$ cat config.mk
export PLATFORM = ihp-sg13g2
export DESIGN_NAME = neurotransmitter_pool
export DESIGN_NICKNAME = d
export VERILOG_FILES = /design/src/rtl/neurotransmitter_pool.sv
export SDC_FILE = /design/constraint.sdc
export NUM_CORES = 1
export LEC_CHECK = 0
export ABC_AREA = 1
export BUFFER_PORTS_ARGS = -buffer_cell sg13g2_buf_4
export CAP_MARGIN = 20
export CORE_AREA = 30 30 93 96
export DETAILED_ROUTE_END_ITERATION = 8
export DIE_AREA = 0 0 123 126
export GPL_TIMING_DRIVEN = 1
export PLACE_DENSITY = 0.7
export SLEW_MARGIN = 10
export SYNTH_ARGS = -nofsm -noshare
export SYNTH_HDL_FRONTEND = slang
export SYNTH_SLANG_ARGS = --single-unit
$ cat constraint.sdc
create_clock -name clk -period 1.2 [get_ports clk]
set_input_delay 0.12 -clock clk [delete_from_list [all_inputs] [get_ports clk]]
set_output_delay 0.12 -clock clk [all_outputs]
set_load 0.02 [all_outputs]
$ cat src/rtl/neurotransmitter_pool.sv
// rtl/neurotransmitter_pool.sv - saturating transmitter level with step, hold and strobe logic
// Optional homeostatic decay toward BASELINE is built when NT_HOMEOSTASIS_EN is defined.
module neurotransmitter_pool #(
  parameter int N            = 7,
  parameter int DEFAULT_VAL  = 96,
  parameter int SET_VAL      = 64,
  parameter int BASELINE     = 64,
  parameter int SLOW_STEP    = 1,
  parameter int FAST_STEP    = 3,
  parameter int DECAY_PERIOD = 16,
  parameter int LEVEL_BITS   = 2
) (
  input  logic                  clk,
  input  logic                  rst_n,
  input  logic                  inc,
  input  logic                  dec,
  input  logic                  fast,
  input  logic                  setval,
  input  logic                  hold,
  output logic [N-1:0]          value,
  output logic [LEVEL_BITS-1:0] level,
  output logic                  at_max,
  output logic                  at_min,
  output logic                  changed
);

  localparam logic [N-1:0] MAXV    = '1;
  localparam logic [N-1:0] DEF_N   = N'(DEFAULT_VAL);
  localparam logic [N-1:0] SET_N   = N'(SET_VAL);

  logic [N-1:0] r_value;
  logic         r_changed;
  logic [N:0]   w_step;
  logic [N:0]   w_sum;
  logic [N:0]   w_diff;
  logic [N-1:0] w_next;
  logic         w_move;

  assign w_step = fast ? (N+1)'(FAST_STEP) : (N+1)'(SLOW_STEP);
  assign w_sum  = {1'b0, r_value} + w_step;
  assign w_diff = {1'b0, r_value} - w_step;
  assign w_move = !setval && !hold && (inc ^ dec);

`ifdef NT_HOMEOSTASIS_EN
  localparam int           CW     = $clog2(DECAY_PERIOD);
  localparam logic [N-1:0] BASE_N = N'(BASELINE);

  logic [CW-1:0] r_cnt;
  logic          w_idle;
  logic          w_tick;
  logic [N-1:0]  w_toward;

  assign w_idle = !setval && !hold && !(inc ^ dec);
  assign w_tick = w_idle && (r_cnt == CW'(DECAY_PERIOD - 1));

  always_comb begin
    w_toward = r_value;
    if (r_value > BASE_N)
      w_toward = r_value - N'(1);
    else if (r_value < BASE_N)
      w_toward = r_value + N'(1);
  end

  // Any setval or effective step restarts the idle count, even when saturated.
  always_ff @(posedge clk) begin
    if (!rst_n)
      r_cnt <= '0;
    else if (setval || w_move)
      r_cnt <= '0;
    else if (w_idle)
      r_cnt <= w_tick ? '0 : r_cnt + CW'(1);
  end
`endif

  always_comb begin
    w_next = r_value;
    if (setval)
      w_next = SET_N;
    else if (hold)
      w_next = r_value;
    else if (w_move) begin
      // Bit N of the widened result flags overflow (inc) or borrow (dec).
      if (inc)
        w_next = w_sum[N] ? MAXV : w_sum[N-1:0];
      else
        w_next = w_diff[N] ? '0 : w_diff[N-1:0];
    end
`ifdef NT_HOMEOSTASIS_EN
    else if (w_tick)
      w_next = w_toward;
`endif
  end

  always_ff @(posedge clk) begin
    if (!rst_n) begin
      r_value   <= DEF_N;
      r_changed <= 1'b0;
    end else begin
      r_value   <= w_next;
      r_changed <= (w_next != r_value);
    end
  end

  assign value   = r_value;
  assign changed = r_changed;
  assign level   = r_value[N-1 -: LEVEL_BITS];
  assign at_max  = (r_value == MAXV);
  assign at_min  = (r_value == '0);

endmodule

$ cat ihp-sg13g2_excerpts/config.mk
# From ihp-sg13g2/config.mk (excerpt)
# The design's config.mk overrides what is set with ?=.
export DONT_USE_CELLS += \
sg13g2_lgcp_1 \
sg13g2_sighold \
sg13g2_slgcp_1 \
sg13g2_dfrbp_2
export IO_PLACER_V ?= Metal2
export IO_PLACER_H ?= Metal3
export MIN_ROUTING_LAYER    ?= Metal2
export MAX_ROUTING_LAYER    ?= Metal5
$ cat ihp-sg13g2_excerpts/tech.lef
# From ihp-sg13g2/lef/sg13g2_tech.lef (excerpt)
LAYER Metal1
  TYPE ROUTING ;
  DIRECTION HORIZONTAL ;
  PITCH 0.42 ;
  WIDTH 0.16 ;
END Metal1
LAYER Metal2
  TYPE ROUTING ;
  DIRECTION VERTICAL ;
  PITCH 0.48 ;
  WIDTH 0.20 ;
END Metal2
LAYER Metal3
  TYPE ROUTING ;
  DIRECTION HORIZONTAL ;
  PITCH 0.42 ;
  WIDTH 0.20 ;
END Metal3
LAYER Metal4
  TYPE ROUTING ;
  DIRECTION VERTICAL ;
  PITCH 0.48 ;
  WIDTH 0.20 ;
END Metal4
LAYER Metal5
  TYPE ROUTING ;
  DIRECTION HORIZONTAL ;
  PITCH 0.42 ;
  WIDTH 0.20 ;
END Metal5
# From ihp-sg13g2/lef/sg13g2_stdcell.lef (excerpt)
SITE CoreSite
  CLASS CORE ;
  SIZE 0.48 BY 3.78 ;
END CoreSite
$ cat ihp-sg13g2_excerpts/setRC.tcl
# From ihp-sg13g2/setRC.tcl (excerpt)
# Resistance in kohm and capacitance in pF, per um of wire. Final timing uses extracted values instead.
set_layer_rc -layer Metal2 -resistance 2.53519E-03 -capacitance 1.69121E-04
set_layer_rc -layer Metal3 -resistance 1.54329E-03 -capacitance 1.82832E-04
set_layer_rc -layer Metal4 -resistance 6.31424E-04 -capacitance 1.66454E-04
set_layer_rc -layer Metal5 -resistance 6.84051E-04 -capacitance 8.57431E-05
set_wire_rc -signal -resistance 2.07259E-03 -capacitance 1.73072E-04
set_wire_rc -clock -resistance 2.48603E-03 -capacitance 1.44812E-04
$ cat ihp-sg13g2_excerpts/cells.lib
/* Parts of the Liberty data used for synthesis and timing (excerpt, values as in the source). It
   holds, for a selection of cell families, the type with the most instances after synthesis of the
   first run. Some cells of the worst setup path after synthesis of the first run are included. Some
   of that path's arcs have their delay table, in full. Other cells, attributes and tables are
   omitted. */
/* ihp-sg13g2/lib/sg13g2_stdcell_typ_1p20V_25C.lib */
library (sg13g2_stdcell_typ_1p20V_25C) {
  delay_model : table_lookup;
  capacitive_load_unit (1,pf);
  leakage_power_unit : "1pW";
  time_unit : "1ns";
  voltage_unit : "1V";
  nom_temperature : 25;
  nom_voltage : 1.2;
  operating_conditions (sg13g2_stdcell_typ_1p20V_25C) {
    process : 1;
    temperature : 25;
    voltage : 1.2;
  }
  lu_table_template (TIMING_DELAY_7x7ds1) {
    variable_1 : input_net_transition;
    variable_2 : total_output_net_capacitance;
  }
  cell (sg13g2_inv_1) {
    area : 5.4432;
    cell_leakage_power : 63.0032;
    pin (Y) {
      direction : "output";
      function : "!(A)";
      max_capacitance : 0.3;
    }
    pin (A) {
      direction : "input";
      capacitance : 0.00286745;
      rise_capacitance : 0.0029192;
      fall_capacitance : 0.00281571;
    }
  }
  cell (sg13g2_nand2_1) {
    area : 7.2576;
    cell_leakage_power : 81.2456;
    pin (Y) {
      direction : "output";
      function : "!(A*B)";
      max_capacitance : 0.3;
    }
    pin (A) {
      direction : "input";
      capacitance : 0.00288593;
      rise_capacitance : 0.00292764;
      fall_capacitance : 0.00284422;
    }
    pin (B) {
      direction : "input";
      capacitance : 0.00297812;
      rise_capacitance : 0.00309603;
      fall_capacitance : 0.0028602;
    }
  }
  cell (sg13g2_nand2_2) {
    area : 10.8864;
    pin (Y) {
      direction : "output";
      function : "!(A*B)";
      max_capacitance : 0.6;
      timing () {
        related_pin : "B";
        timing_sense : negative_unate;
        timing_type : combinational;
        cell_fall (TIMING_DELAY_7x7ds1) {
          index_1 ("0.0186, 0.0966, 0.174, 0.3294, 0.6408, 1.263, 2.5074");
          index_2 ("0.001, 0.0468, 0.078, 0.1296, 0.216, 0.36, 0.6");
          values ( \
            "0.0335398, 0.133185, 0.199677, 0.309473, 0.493418, 0.799786, 1.31017", \
            "0.0573555, 0.170153, 0.237361, 0.347459, 0.53152, 0.838136, 1.34871", \
            "0.0707263, 0.201703, 0.271956, 0.383336, 0.567648, 0.874229, 1.38559", \
            "0.0874377, 0.253501, 0.332187, 0.450887, 0.638709, 0.946017, 1.45676", \
            "0.109149, 0.33448, 0.431088, 0.567201, 0.771483, 1.08904, 1.60204", \
            "0.141235, 0.454795, 0.580609, 0.752435, 0.993675, 1.34648, 1.8855", \
            "0.190172, 0.620193, 0.797667, 1.02807, 1.33693, 1.76615, 2.37824" \
          );
        }
      }
    }
    pin (A) {
      direction : "input";
      capacitance : 0.00559162;
      rise_capacitance : 0.00568422;
      fall_capacitance : 0.00549903;
    }
    pin (B) {
      direction : "input";
      capacitance : 0.00571313;
      rise_capacitance : 0.00595231;
      fall_capacitance : 0.00547395;
    }
  }
  cell (sg13g2_nor2_1) {
    area : 7.2576;
    cell_leakage_power : 82.9235;
    pin (Y) {
      direction : "output";
      function : "!(A+B)";
      max_capacitance : 0.3;
    }
    pin (A) {
      direction : "input";
      capacitance : 0.00304068;
      rise_capacitance : 0.00301218;
      fall_capacitance : 0.00306918;
    }
    pin (B) {
      direction : "input";
      capacitance : 0.00291906;
      rise_capacitance : 0.00299277;
      fall_capacitance : 0.00284534;
    }
  }
  cell (sg13g2_nor2b_2) {
    area : 12.7008;
    pin (Y) {
      direction : "output";
      function : "!(A+!B_N)";
      max_capacitance : 0.6;
      timing () {
        related_pin : "A";
        timing_sense : negative_unate;
        timing_type : combinational;
        cell_fall (TIMING_DELAY_7x7ds1) {
          index_1 ("0.0186, 0.0966, 0.174, 0.3294, 0.6408, 1.263, 2.5074");
          index_2 ("0.001, 0.0468, 0.078, 0.1296, 0.216, 0.36, 0.6");
          values ( \
            "0.0200522, 0.0762119, 0.112291, 0.171912, 0.271965, 0.438044, 0.715133", \
            "0.0392955, 0.122412, 0.161426, 0.222074, 0.321781, 0.488043, 0.765435", \
            "0.0494213, 0.157155, 0.202748, 0.268606, 0.370846, 0.537196, 0.814311", \
            "0.06187, 0.209249, 0.267419, 0.347226, 0.46118, 0.633665, 0.911071", \
            "0.0779327, 0.285803, 0.365152, 0.469308, 0.611523, 0.81034, 1.10478", \
            "0.0969394, 0.391791, 0.504998, 0.648573, 0.839886, 1.09313, 1.44283", \
            "0.116019, 0.526807, 0.692118, 0.90115, 1.1668, 1.51546, 1.96978" \
          );
        }
      }
    }
    pin (A) {
      direction : "input";
      capacitance : 0.00567165;
      rise_capacitance : 0.00582798;
      fall_capacitance : 0.00551533;
    }
    pin (B_N) {
      direction : "input";
      capacitance : 0.00268047;
      rise_capacitance : 0.00272502;
      fall_capacitance : 0.00263592;
    }
  }
  cell (sg13g2_o21ai_1) {
    area : 9.072;
    pin (Y) {
      direction : "output";
      function : "!((A1+A2)*B1)";
      max_capacitance : 0.3;
      timing () {
        related_pin : "A2";
        timing_sense : negative_unate;
        timing_type : combinational;
        cell_rise (TIMING_DELAY_7x7ds1) {
          index_1 ("0.0186, 0.0966, 0.174, 0.3294, 0.6408, 1.263, 2.5074");
          index_2 ("0.001, 0.0234, 0.039, 0.0648, 0.108, 0.18, 0.3");
          values ( \
            "0.0584838, 0.216364, 0.323736, 0.501108, 0.797254, 1.29094, 2.11355", \
            "0.0878974, 0.251992, 0.359716, 0.537206, 0.834034, 1.32767, 2.1505", \
            "0.108542, 0.286795, 0.394957, 0.572486, 0.869307, 1.3633, 2.186", \
            "0.138326, 0.351492, 0.466028, 0.646014, 0.942668, 1.43697, 2.25916", \
            "0.182284, 0.454787, 0.590403, 0.787454, 1.09313, 1.58775, 2.4096", \
            "0.246029, 0.602823, 0.773941, 1.01491, 1.36082, 1.8818, 2.7062", \
            "0.341258, 0.812032, 1.03885, 1.34698, 1.78162, 2.39048, 3.28783" \
          );
        }
      }
    }
    pin (A1) {
      direction : "input";
      capacitance : 0.00337155;
      rise_capacitance : 0.00346418;
      fall_capacitance : 0.00327892;
    }
    pin (A2) {
      direction : "input";
      capacitance : 0.0033406;
      rise_capacitance : 0.00352754;
      fall_capacitance : 0.00315366;
    }
    pin (B1) {
      direction : "input";
      capacitance : 0.00320963;
      rise_capacitance : 0.00329962;
      fall_capacitance : 0.00311964;
    }
  }
}
Word-level counts from Yosys, hierarchy flattened
Index checks and enable logic that the tools add are counted.
{"block": "op_classes", "n_addsub": 2, "n_eq_ne": 2, "n_mux": 7, "bitwise": 1, "reduce_logical": 5}
{"operator": "7-bit two-way mux", "count": 6}
{"operator": "7-bit by 2-bit adder with 8-bit output", "count": 1}
{"operator": "7-bit by 2-bit subtractor with 8-bit output", "count": 1}
{"operator": "7-bit == test (second input constant)", "count": 1}
{"operator": "7-bit zero test", "count": 1}
{"operator": "7-bit != test", "count": 1}
{"operator": "1-bit logical AND", "count": 2}
{"operator": "1-bit zero test", "count": 2}
{"operator": "2-bit two-way mux", "count": 1}
{"operator": "1-bit bitwise XOR", "count": 1}
{"block": "word_totals", "regBits": 8, "input_bits": 7, "out_inout_bits": 12, "wordCells": 19}

Logic depth before layout (Yosys ltp)
Gate-level depths: netlist of the first run.
{"block": "logic_depth", "ltp_word": 8, "ltp_mapped": 15, "ltp_nobuf": 15}

Least setup slack after synthesis of the first run
No wires, ideal clock.
{"block": "synth_timing", "kind": "flip-flop to flip-flop", "start": "reg r_value[1], in the netlist value[1]", "end": "reg r_changed, in the netlist changed", "setup_time_ps": 118, "t_arrival_ps": 1149, "required_ps": 1082, "setup_slack_ps": -67, "stages_incl_launch_ff": 12, "path_buffers": 0, "synth_period_minus_slack_ps": 1267, "cell_sequence": "dfrbpq_1 nor2_2 o21ai_1 nand3_1 o21ai_1 nand3_1 nand2_1 nand2_2 nor2b_2 nand2_2 nor2_2 nor2b_2"}
{"block": "synth_between", "elab_chain_len": 7, "elab_cells_between_ends": 9, "cone_classes": "2 x add/sub; 1 x eq/ne; 6 x mux"}
{"element": "from (decl)", "line": "31", "source": "logic [N-1:0] r_value;"}
{"element": "from (signal assigned)", "line": "99", "source": "r_value <= w_next;"}
{"element": "7-bit by 2-bit subtractor with 8-bit output / 7-bit by 2-bit adder with 8-bit output (equally long branches)", "line": "41, 40"}
{"element": "7-bit two-way mux, on equally long branches", "line": "86, 84"}
{"element": "7-bit two-way mux", "line": "83", "source": "if (inc)"}
{"element": "7-bit two-way mux", "line": "81", "source": "else if (w_move) begin"}
{"element": "7-bit two-way mux", "line": "79", "source": "else if (hold)"}
{"element": "7-bit two-way mux", "line": "77", "source": "if (setval)"}
{"element": "7-bit != test (*)", "line": "100", "source": "r_changed <= (w_next != r_value);"}
{"element": "to (signal assigned)", "line": "100"}
{"element": "to (decl)", "line": "32", "source": "logic r_changed;"}
Mark *: on every way between the ends. The rest lies on a longest branch, timed or not.
A chain may end at the register's enable or synchronous reset.

Worst setup path in the final report of the first run
Same ends and word-level chain as after synthesis.

Cells and area after synthesis of the first run, for the excerpt's cell types
{"cell": "nand2_1", "count": 45, "area_um2": 326.6}
{"cell": "nor2_1", "count": 14, "area_um2": 101.6}
{"cell": "inv_1", "count": 14, "area_um2": 76.2}
{"cell": "nand2_2", "count": 10, "area_um2": 108.9}
{"cell": "o21ai_1", "count": 6, "area_um2": 54.4}
{"cell": "nor2b_2", "count": 5, "area_um2": 63.5}
{"cell": "types not in the excerpt (15)", "count": 57, "area_um2": 860.0}
{"cell": "all cells", "count": 151, "area_um2": 1591.2}

Worst setup path after synthesis of the first run, arc by arc
No wires, ideal clock.
{"block": "synth_launch", "kind": "flip-flop to flip-flop", "launch_clock_arrival_ns": 0.0000}
{"cell": "dfrbpq_1", "arc": "CLK to Q", "edge_in_out": "rise to rise", "input_transition_ns": 0.0000, "load_pF": 0.0492, "arc_delay_ns": 0.2843}
{"cell": "nor2_2", "arc": "A to Y", "edge_in_out": "rise to fall", "input_transition_ns": 0.2066, "load_pF": 0.0032, "arc_delay_ns": 0.0730}
{"cell": "o21ai_1", "arc": "A2 to Y", "edge_in_out": "fall to rise", "input_transition_ns": 0.0476, "load_pF": 0.0148, "arc_delay_ns": 0.1685}
{"cell": "nand3_1", "arc": "B to Y", "edge_in_out": "rise to fall", "input_transition_ns": 0.1818, "load_pF": 0.0060, "arc_delay_ns": 0.1332}
{"cell": "o21ai_1", "arc": "A2 to Y", "edge_in_out": "fall to rise", "input_transition_ns": 0.0923, "load_pF": 0.0058, "arc_delay_ns": 0.1216}
{"cell": "nand3_1", "arc": "A to Y", "edge_in_out": "rise to fall", "input_transition_ns": 0.1026, "load_pF": 0.0028, "arc_delay_ns": 0.0830}
{"cell": "nand2_1", "arc": "A to Y", "edge_in_out": "fall to rise", "input_transition_ns": 0.0676, "load_pF": 0.0060, "arc_delay_ns": 0.0531}
{"cell": "nand2_2", "arc": "B to Y", "edge_in_out": "rise to fall", "input_transition_ns": 0.0478, "load_pF": 0.0055, "arc_delay_ns": 0.0528}
{"cell": "nor2b_2", "arc": "A to Y", "edge_in_out": "fall to rise", "input_transition_ns": 0.0361, "load_pF": 0.0060, "arc_delay_ns": 0.0504}
{"cell": "nand2_2", "arc": "B to Y", "edge_in_out": "rise to fall", "input_transition_ns": 0.0456, "load_pF": 0.0055, "arc_delay_ns": 0.0519}
{"cell": "nor2_2", "arc": "B to Y", "edge_in_out": "fall to rise", "input_transition_ns": 0.0338, "load_pF": 0.0058, "arc_delay_ns": 0.0503}
{"cell": "nor2b_2", "arc": "A to Y", "edge_in_out": "rise to fall", "input_transition_ns": 0.0448, "load_pF": 0.0014, "arc_delay_ns": 0.0271}
{"block": "synth_capture", "t_arrival_ns": 1.1492, "required_ns": 1.0823, "setup_slack_ns": -0.0670}

==> results_dict.tcl, run 1 <==
set metrics [dict create \
    status "complete, but fails checks" \
    violations "negative setup slack" \
    fin_tns_setup_ns -0.2625 \
    r2r_cells 13 \
    fin_worst_skew_ns 0.002961 \
    cts_buffers 3 \
    place_ws_ns -0.1569 \
    port-buffer-count 18 \
    grt_pass1_vias 1130 \
    setup.worst_path.end "changed$_SDFF_PN0_" \
    maxSlewViolCount 0 \
    dp_hpwl_um 3601 \
    hold_viol_final 0 \
    grt_use_metal4 0 \
    cts_buffer_depth 2 \
    ant_nets 0 \
    drt-metal2-wl_um 2472 \
    worstHoldPathType "primary input to register" \
    htree_levels 1 \
    r2r_end "changed$_SDFF_PN0_" \
    final_common_cell "nand2_1" \
    overflow 0 \
    fin_ws_ns -0.2028 \
    cts.sinks 8 \
    cap_violations 0 \
    ir_worst_vdd_uv 4272 \
    clk_latency_ns 0.16 \
    cp_max_fo 7 \
    num_rows 17 \
    rsz0062_at_grt "true" \
    core_um2 4010 \
    worstPathRequired_ns 1.25 \
    dr_wl_metal3_um 1548 \
    routed-wl-metal4_um 143 \
    r2r_slack_ns -0.20 \
    well_tap_count 0 \
    crit_start "value[1]$_SDFF_PN0_" \
    die_area_um2 15500 \
    grt_usage 0.03692 \
    synth_area_um2 1591 \
    area_growth_pct 42.19 \
    power_mw 0.6801 \
    syn_inst 151 \
    antenna_found_initial 0 \
    max_freq_mhz 712.9 \
    dr.pass1.iters 4 \
    diodes 0 \
    grt_pass1_wl_um 6616 \
    grt.metal3_usage 0.04863 \
    fin_crit_ns 1.403 \
    maxSlewHeadroom 0.9338 \
    worst-endpoint-arrival_ns 1.45 \
    route.vias.total 1160 \
    fp.dieH_um 126 \
    end_kind "register" \
    cts-root-buf "buf_2" \
    start_util 0.3968 \
    yosys_warnings 1 \
    p_leak_nw 118.9 \
    netlist.area_leader.share 0.2463 \
    routedWlPerCell_um 19.01 \
    ios 19 \
    worstMarginPinSlew_ns 0.1660 \
    yosysSeqAreaShare 0.2463 \
    busiest_layer "Metal2" \
    synth.avg_cell_area_um2 10.54 \
    grtUsagemetal2 0.1067 \
    cts_tree "built" \
    synthDistinctLibCells 21 \
    gp_congestion 0.4728 \
    drt_iter0_drc 80 \
    drt-total-wl_um 4164 \
    via_per_inst 5.297 \
    path_class "register to register" \
    timing.rr.start "value[1]$_SDFF_PN0_" \
    die_x_um 123 \
    ys_ff_latch 8 \
    synth-main-ff-cell "dfrbpq_1" \
    yosysTopAreaCell "dfrbpq_1" \
    final_nets 228 \
    finalCritPeriodShare 1.169 \
    layout_common_cells "nand2_1, buf_1, buf_4, nand3_1, nand2_2" \
    grt_max_degree 9 \
    clk_pin_slew_worst_paths_ns 0.05 \
    setup_violations 2 \
    startpoint_type "register" \
    drcViolationCount 0 \
    drv_fanout 0 \
    p_per_area_nw_per_um2 300.6 \
    layout-drive-gt1-share 0.2694 \
    synth_area_leaders "dfrbpq_1, nand2_1, nand3_1" \
]
[power by group]
part	total, mW	internal [mW]	switching, mW
logic	0.194	0.0860	0.108
clock network	0.111	0.0495	0.0612
registers	0.375	0.369	0.00638
[through the flow]
| stage | instance area [um2] | cells | utilization | hold WS [ns] |
|---|---|---|---|---|
| floorplan | 1649 | 158 | - | 0.1890 |
| CTS | 2232 | 217 | 0.5566 | 0.1154 |
| global placement | 2183 | 213 | 0.5443 | 0.2883 |
| finish | 2263 | 219 | 0.5643 | 0.1226 |
| global route | 2263 | 219 | 0.5643 | 0.1063 |
| detailed placement | 2183 | 213 | 0.5443 | 0.2870 |
[worst max-delay path: stages (launching register included)]
cell and delay, ns:
dfrbpq_2 0.23, nor2_2 0.04, o21ai_1 0.13, buf_2 0.13, nand4_1 0.15, buf_1 0.12
nor2b_2 0.06, nor2_2 0.04, o21ai_1 0.12, nand2_1 0.08, nand2_1 0.05, nand2_2 0.05
nor2_2 0.06, nor2b_2 0.03
[layer usage]
layer   vias up  part of all wire
Metal5        -                 0
Metal4        0             0.034
Metal3       41              0.37
Metal1      613                 -
Metal2      506              0.59
[area by class of cell]
class                           count  area [um2]
Clock buffer                        3       27.22
Fill cell                         244        1747
Inverter                           18       108.9
Multi-Input combinational cell    121        1081
Sequential cell                     8       399.2
Tie cell                            8       58.06
Timing Repair Buffer               61       587.9
[worst min path at each step]
| stage | depth (start not counted) | slack (ns) | endpoint | start |
|---|---|---|---|---|
| global placement | 2 | 0.29 | value[5]$_SDFF_PN1_ | rst_n |
| CTS | 2 | 0.12 | value[5]$_SDFF_PN1_ | rst_n |
| global route | 2 | 0.11 | value[5]$_SDFF_PN1_ | rst_n |
| floorplan | 1 | 0.19 | value[5]$_SDFF_PN1_ | rst_n |
| finish | 2 | 0.12 | value[5]$_SDFF_PN1_ | rst_n |
| detailed placement | 2 | 0.29 | value[5]$_SDFF_PN1_ | rst_n |
[registers in the layout, summed over array words and instances, names as in the netlist]
register	flops
value	7
changed	1
[timing repair]
action,in CTS,in global routing
setup endpoints to repair,4,6
pin swaps,2,12
setup buffers,1,3
endpoints found under the hold margin,0,0
gates resized for setup,3,5
hold buffers,0,0
[logic make-up (layout without fill, tap and decap cells)]
group / count (synthesis) / count (layout) / synth area share
other: 1 / 8 / 0.004561
DFF: 8 / 8 / 0.2463
AOI/OAI and AO/OA: 16 / 16 / 0.09122
xor gates and xnor gates: 3 / 3 / 0.02737
and+or+nand+nor: 102 / 102 / 0.5439
buffers and inverters: 21 / 82 / 0.08666
[synthesized netlist by cell type (2+ instances only)]
cell and number:
o21ai_1 6, nor2b_1 2, a21oi_1 10, inv_2 3, nand2_1 45, dfrbpq_1 8
xnor2_1 3, nor2_1 14, nand2_2 10, nand2b_1 2, nor2_2 3, nand3_1 17
nor2b_2 5, nand4_1 2, buf_1 2, inv_1 14
Note: power is estimated with default switching activity, not from simulation.
==> inputs of run 2 (changes only) <==
--- a/config.mk
+++ b/config.mk
@@ -9,6 +9,7 @@
 export BUFFER_PORTS_ARGS = -buffer_cell sg13g2_buf_4
 export CAP_MARGIN = 20
 export CORE_AREA = 30 30 93 96
+export CTS_BUF_LIST = sg13g2_buf_4 sg13g2_buf_8 sg13g2_buf_16
 export DETAILED_ROUTE_END_ITERATION = 8
 export DIE_AREA = 0 0 123 126
 export GPL_TIMING_DRIVEN = 1
==> results_dict.tcl, run 2 (same netlist as run 1, synthesis figures left out) <==
set metrics [dict create \
    via_per_inst 5.301 \
    final_common_cell "buf_1" \
    max_freq_mhz 737.8 \
    power_frac_comb 0.269 \
    crit_chain "nor2_2 -> o21ai_1 -> buf_2 -> nand4_1 -> buf_1 -> nor2b_2 -> nor2_2 -> o21ai_1 -> nand2_1 -> nand2_1 -> nand2_2 -> nor2_2 -> nor2b_2" \
    die_x_um 123 \
    p_leak_nw 118.3 \
    well_tap_count 0 \
    maxSlewViolCount 0 \
    cts_buffer_depth 2 \
    route.vias.total 1161 \
    multi_input_area_um2 1090 \
    fin_crit_ns 1.355 \
    drcViolationCount 0 \
    timing.hold.ws_ns 0.1133 \
    final_nets 228 \
    cts.sinks 8 \
    fin_tns_setup_ns -0.2130 \
    drt-total-wl_um 4229 \
    clk_latency_ns 0.16 \
    power.switching_mw 0.1798 \
    cts_tree "built" \
    cts_buffers 3 \
    port-buffer-count 18 \
    placed_cells 213 \
    crit_buf_inv 2 \
    ir_worst_vdd_uv 5029 \
    diodes 0 \
    drv_fanout 0 \
    grt_pass1_wl_um 6588 \
    cp_max_fo 7 \
    layout-drive-gt1-share 0.2968 \
    grt_pass1_vias 1145 \
    finalCritPeriodShare 1.129 \
    violations "negative setup slack" \
    rsz0062_at_grt "true" \
    setup_violations 3 \
    ios 19 \
    dr.pass1.iters 4 \
    ff_latch_area_um2 399.2 \
    fp.dieH_um 126 \
    fin_worst_skew_ns 0.001874 \
    worstHoldPathType "primary input to register" \
    path_class "register to register" \
    largest_register_ffs 7 \
    maxSlewHeadroom 0.9314 \
    hold_viol_final 0 \
    end_kind "register" \
    cap_violations 0 \
    overflow 0 \
    ant_nets 0 \
    cts-root-buf "buf_4" \
    place_ws_ns -0.1569 \
    num_rows 17 \
    core_um2 4010 \
    grt_max_degree 9 \
    final_cells 219 \
    cpLargestDelayFamily "simple AND/OR/NAND/NOR gates" \
    start_util 0.3968 \
    path_common_cell "nor2_2" \
    p_int_mw 0.5482 \
    die_area_um2 15500 \
    pwr-share-seq 0.517 \
    fin_ws_ns -0.1553 \
    status "complete, but fails checks" \
    clk_pin_slew_worst_paths_ns 0.04 \
    gp_congestion 0.4728 \
    clkPwrFrac 0.213 \
    startpoint_type "register" \
    antenna_found_initial 0 \
    area_growth_pct 44.13 \
    fin_util 0.5719 \
    worstPathRequired_ns 1.25 \
    switching_share 0.2470 \
    worst-endpoint-arrival_ns 1.41 \
    crit_slowest_cell "dfrbpq_2" \
    p_per_area_nw_per_um2 317.5 \
    routedWlPerCell_um 19.31 \
    worstMarginPinSlew_ns 0.1721 \
    slowest_delay_ns 0.23 \
    layout_common_cells "buf_1, nand2_1, buf_4, nand2_2, nand3_1" \
    dp_hpwl_um 3601 \
    drt_iter0_drc 70 \
    grt_usage 0.03679 \
    htree_levels 1 \
    fillers 241 \
]
run 2: routing by layer:
metal,vias to the layer above,GRT usage,wire length (um)
Metal3,47,0.04750,1528
Metal4,0,0.001195,211
Metal5,-,0,0
Metal1,614,-,-
Metal2,500,0.1064,2490
run 2: worst paths after layout:
| check | startpoint | end | slack, ns | cells past startpoint |
|---|---|---|---|---|
| max | value[1]$_SDFF_PN0_ | changed$_SDFF_PN0_ | -0.16 | 13 |
| min | rst_n | value[5]$_SDFF_PN1_ | 0.11 | 2 |
| max reg2reg | value[1]$_SDFF_PN0_ | changed$_SDFF_PN0_ | -0.16 | 13 |
| min reg2reg | value[3]$_SDFF_PN0_ | value[3]$_SDFF_PN0_ | 0.45 | 3 |
run 2: power groups by stage:
stage | sequential (mW) | clock [mW] | combinational [mW]
2_1_floorplan | 0.388 | 0 | 0.0985
3_3_place_gp | 0.379 | 0 | 0.180
3_5_place_dp | 0.380 | 0 | 0.185
4_1_cts | 0.376 | 0.161 | 0.189
5_1_grt | 0.377 | 0.168 | 0.216
6_report | 0.377 | 0.155 | 0.196
run 2: cell type report:
cell class,instances,area share
clock buffers,3,0.01899
inverters,18,0.04826
multi-input cells,121,0.4755
flip-flops and latches,8,0.1741
tie cells,8,0.02532
repair buffers,61,0.2579
run 2: through the flow:
stage | total power [mW] | cell area, um2
2_1_floorplan | 0.4865 | 1649
3_3_place_gp | 0.5595 | 2183
3_5_place_dp | 0.5649 | 2183
4_1_cts | 0.7259 | 2259
5_1_grt | 0.7611 | 2293
6_report | 0.7281 | 2293
run 2: repair_timing:
action,in CTS,in global routing
endpoints found under the setup margin,4,6
pin swaps,9,4
hold buffers,0,0
gates resized for setup,3,11
setup buffers,3,3
==> inputs of run 3 (changes only) <==
--- a/config.mk
+++ b/config.mk
@@ -14,6 +14,7 @@
 export DIE_AREA = 0 0 123 126
 export GPL_TIMING_DRIVEN = 1
 export PLACE_DENSITY = 0.7
+export SETUP_SLACK_MARGIN = 0.05
 export SLEW_MARGIN = 10
 export SYNTH_ARGS = -nofsm -noshare
 export SYNTH_HDL_FRONTEND = slang
==> results_dict.tcl, run 3 (same netlist as run 1, synthesis figures left out) <==
set metrics [dict create \
    diodes 0 \
    violations "negative setup slack" \
    worstPathRequired_ns 1.26 \
    placed_cells 214 \
    largest_register_ffs 7 \
    hold_end "value[5]$_SDFF_PN1_" \
    cts_buffers 3 \
    cts.sinks 8 \
    fin_util 0.6032 \
    grt_pass1_wl_um 7020 \
    grt_max_degree 8 \
    cp_max_fo 6 \
    start_util 0.3968 \
    worstHoldPathCells 2 \
    worstHoldStart "rst_n" \
    fp.dieH_um 126 \
    timing.rr.start "value[1]$_SDFF_PN0_" \
    worst-endpoint-arrival_ns 1.35 \
    worstHoldPathType "primary input to register" \
    ir_worst_vdd_uv 4419 \
    clk_latency_ns 0.17 \
    grt_usage 0.03969 \
    cpLargestDelayFamily "simple AND/OR/NAND/NOR gates" \
    design_area_um2 2419 \
    ios 19 \
    final_cells 225 \
    max_freq_mhz 770.9 \
    setup_violations 2 \
    clk_pin_slew_worst_paths_ns 0.04 \
    path_class "register to register" \
    maxSlewViolCount 0 \
    worstMarginPinSlew_ns 0.1552 \
    drt_iter0_drc 98 \
    cts_tree "built" \
    layout-drive-gt1-share 0.3422 \
    r2r_cells 14 \
    place_area_um2 2192 \
    cts_buffer_depth 2 \
    final_nets 234 \
    r2r_end "changed$_SDFF_PN0_" \
    dp_hpwl_um 3611 \
    antenna_found_initial 0 \
    maxSlewHeadroom 0.9381 \
    p_leak_nw 111.7 \
    via_per_inst 5.280 \
    status "complete, but fails checks" \
    fin_worst_skew_ns 0.004435 \
    grt_pass1_vias 1144 \
    p_per_area_nw_per_um2 307.2 \
    route.vias.total 1188 \
    power_mw 0.7430 \
    hold_viol_final 0 \
    slowest_delay_ns 0.24 \
    well_tap_count 0 \
    crit_chain "inv_4 -> nand2_2 -> nand2_2 -> buf_2 -> nand3_1 -> xnor2_1 -> a21oi_1 -> nand2_2 -> nand2_2 -> nand2_2 -> nand2_2 -> nand2_2 -> nor2_2 -> nor2b_2" \
    die_x_um 123 \
    num_rows 17 \
    drt-total-wl_um 4382 \
    startpoint_type "register" \
    ant_nets 0 \
    fin_ws_ns -0.09721 \
    area_growth_pct 52.00 \
    overflow 0 \
    port-buffer-count 18 \
    drcViolationCount 0 \
    cts_hold_buf 0 \
    finalCritPeriodShare 1.081 \
    cap_violations 0 \
    gp_congestion 0.4980 \
    fin_crit_ns 1.297 \
    final_common_cell "buf_1" \
    path_common_cell "nand2_2" \
    routedWlPerCell_um 19.48 \
    r2r_slack_ns -0.1 \
    dr.pass1.iters 4 \
    crit_buf_inv 2 \
    end_kind "register" \
    die_area_um2 15500 \
    drv_fanout 0 \
    core_um2 4010 \
    layout_common_cells "buf_1, nand2_2, nand2_1, buf_4, nand3_1" \
    htree_levels 1 \
    crit_slowest_cell "dfrbpq_2" \
    cts-root-buf "buf_4" \
    rsz0062_at_grt "true" \
]
run 3: cell count changes in the layout (fill, tap and decap cells not counted), sizes merged:
cell  previous run  this run
buf             64        70
run 3: worst max-delay path by stage:
stage / from / end / slack [ns] / cells after the start
after global placement: value[4]$_SDFF_PN0_ / changed$_SDFF_PN0_ / -0.07 / 14
after floorplan: value[1]$_SDFF_PN0_ / changed$_SDFF_PN0_ / 0.01 / 12
after CTS: value[1]$_SDFF_PN0_ / changed$_SDFF_PN0_ / -0.08 / 15
after detailed placement: value[1]$_SDFF_PN0_ / changed$_SDFF_PN0_ / -0.14 / 15
final: value[1]$_SDFF_PN0_ / changed$_SDFF_PN0_ / -0.1 / 14
after global routing: value[1]$_SDFF_PN0_ / changed$_SDFF_PN0_ / -0.20 / 14
run 3: metrics by stage:
step / hold WS, ns / worst slack, ns / TNS (ns)
CTS: 0.1224 / -0.07849 / -0.07849
global placement: 0.2892 / -0.07159 / -0.07159
finish: 0.1195 / -0.09721 / -0.1274
detailed placement: 0.2958 / -0.1432 / -0.1432
floorplan: 0.1890 / 0.01039 / 0
global route: 0.1204 / -0.2022 / -0.4477
run 3: layout make-up:
| type | instances | area (um2) |
|---|---|---|
| Clock buffer | 3 | 43.55 |
| Sequential cell | 8 | 399.2 |
| Fill cell | 244 | 1591 |
| Inverter | 18 | 114.3 |
| Timing Repair Buffer | 67 | 662.3 |
| Multi-Input combinational cell | 121 | 1141 |
| Tie cell | 8 | 58.06 |
run 3: timing repair:
item | CTS | global route
pin swaps | 12 | 9
resized for setup | 14 | 15
hold endpoints to repair | 0 | 0
cloned | 0 | 0
setup buffers | 7 | 3
setup endpoints to repair | 5 | 9
run 3: metal layers:
metal,part of all wire,wire [um],GRT usage
Metal2,0.54,2381,0.1091
Metal3,0.39,1697,0.05651
Metal4,0.069,303,0
Metal5,0,0,0
run 3: where the power goes:
group | internal (mW) | total (mW) | switching [mW]
Clock | 0.0914 | 0.155 | 0.0640
Sequential | 0.370 | 0.377 | 0.00708
Combinational | 0.0932 | 0.210 | 0.117
Total | 0.555 | 0.743 | 0.188
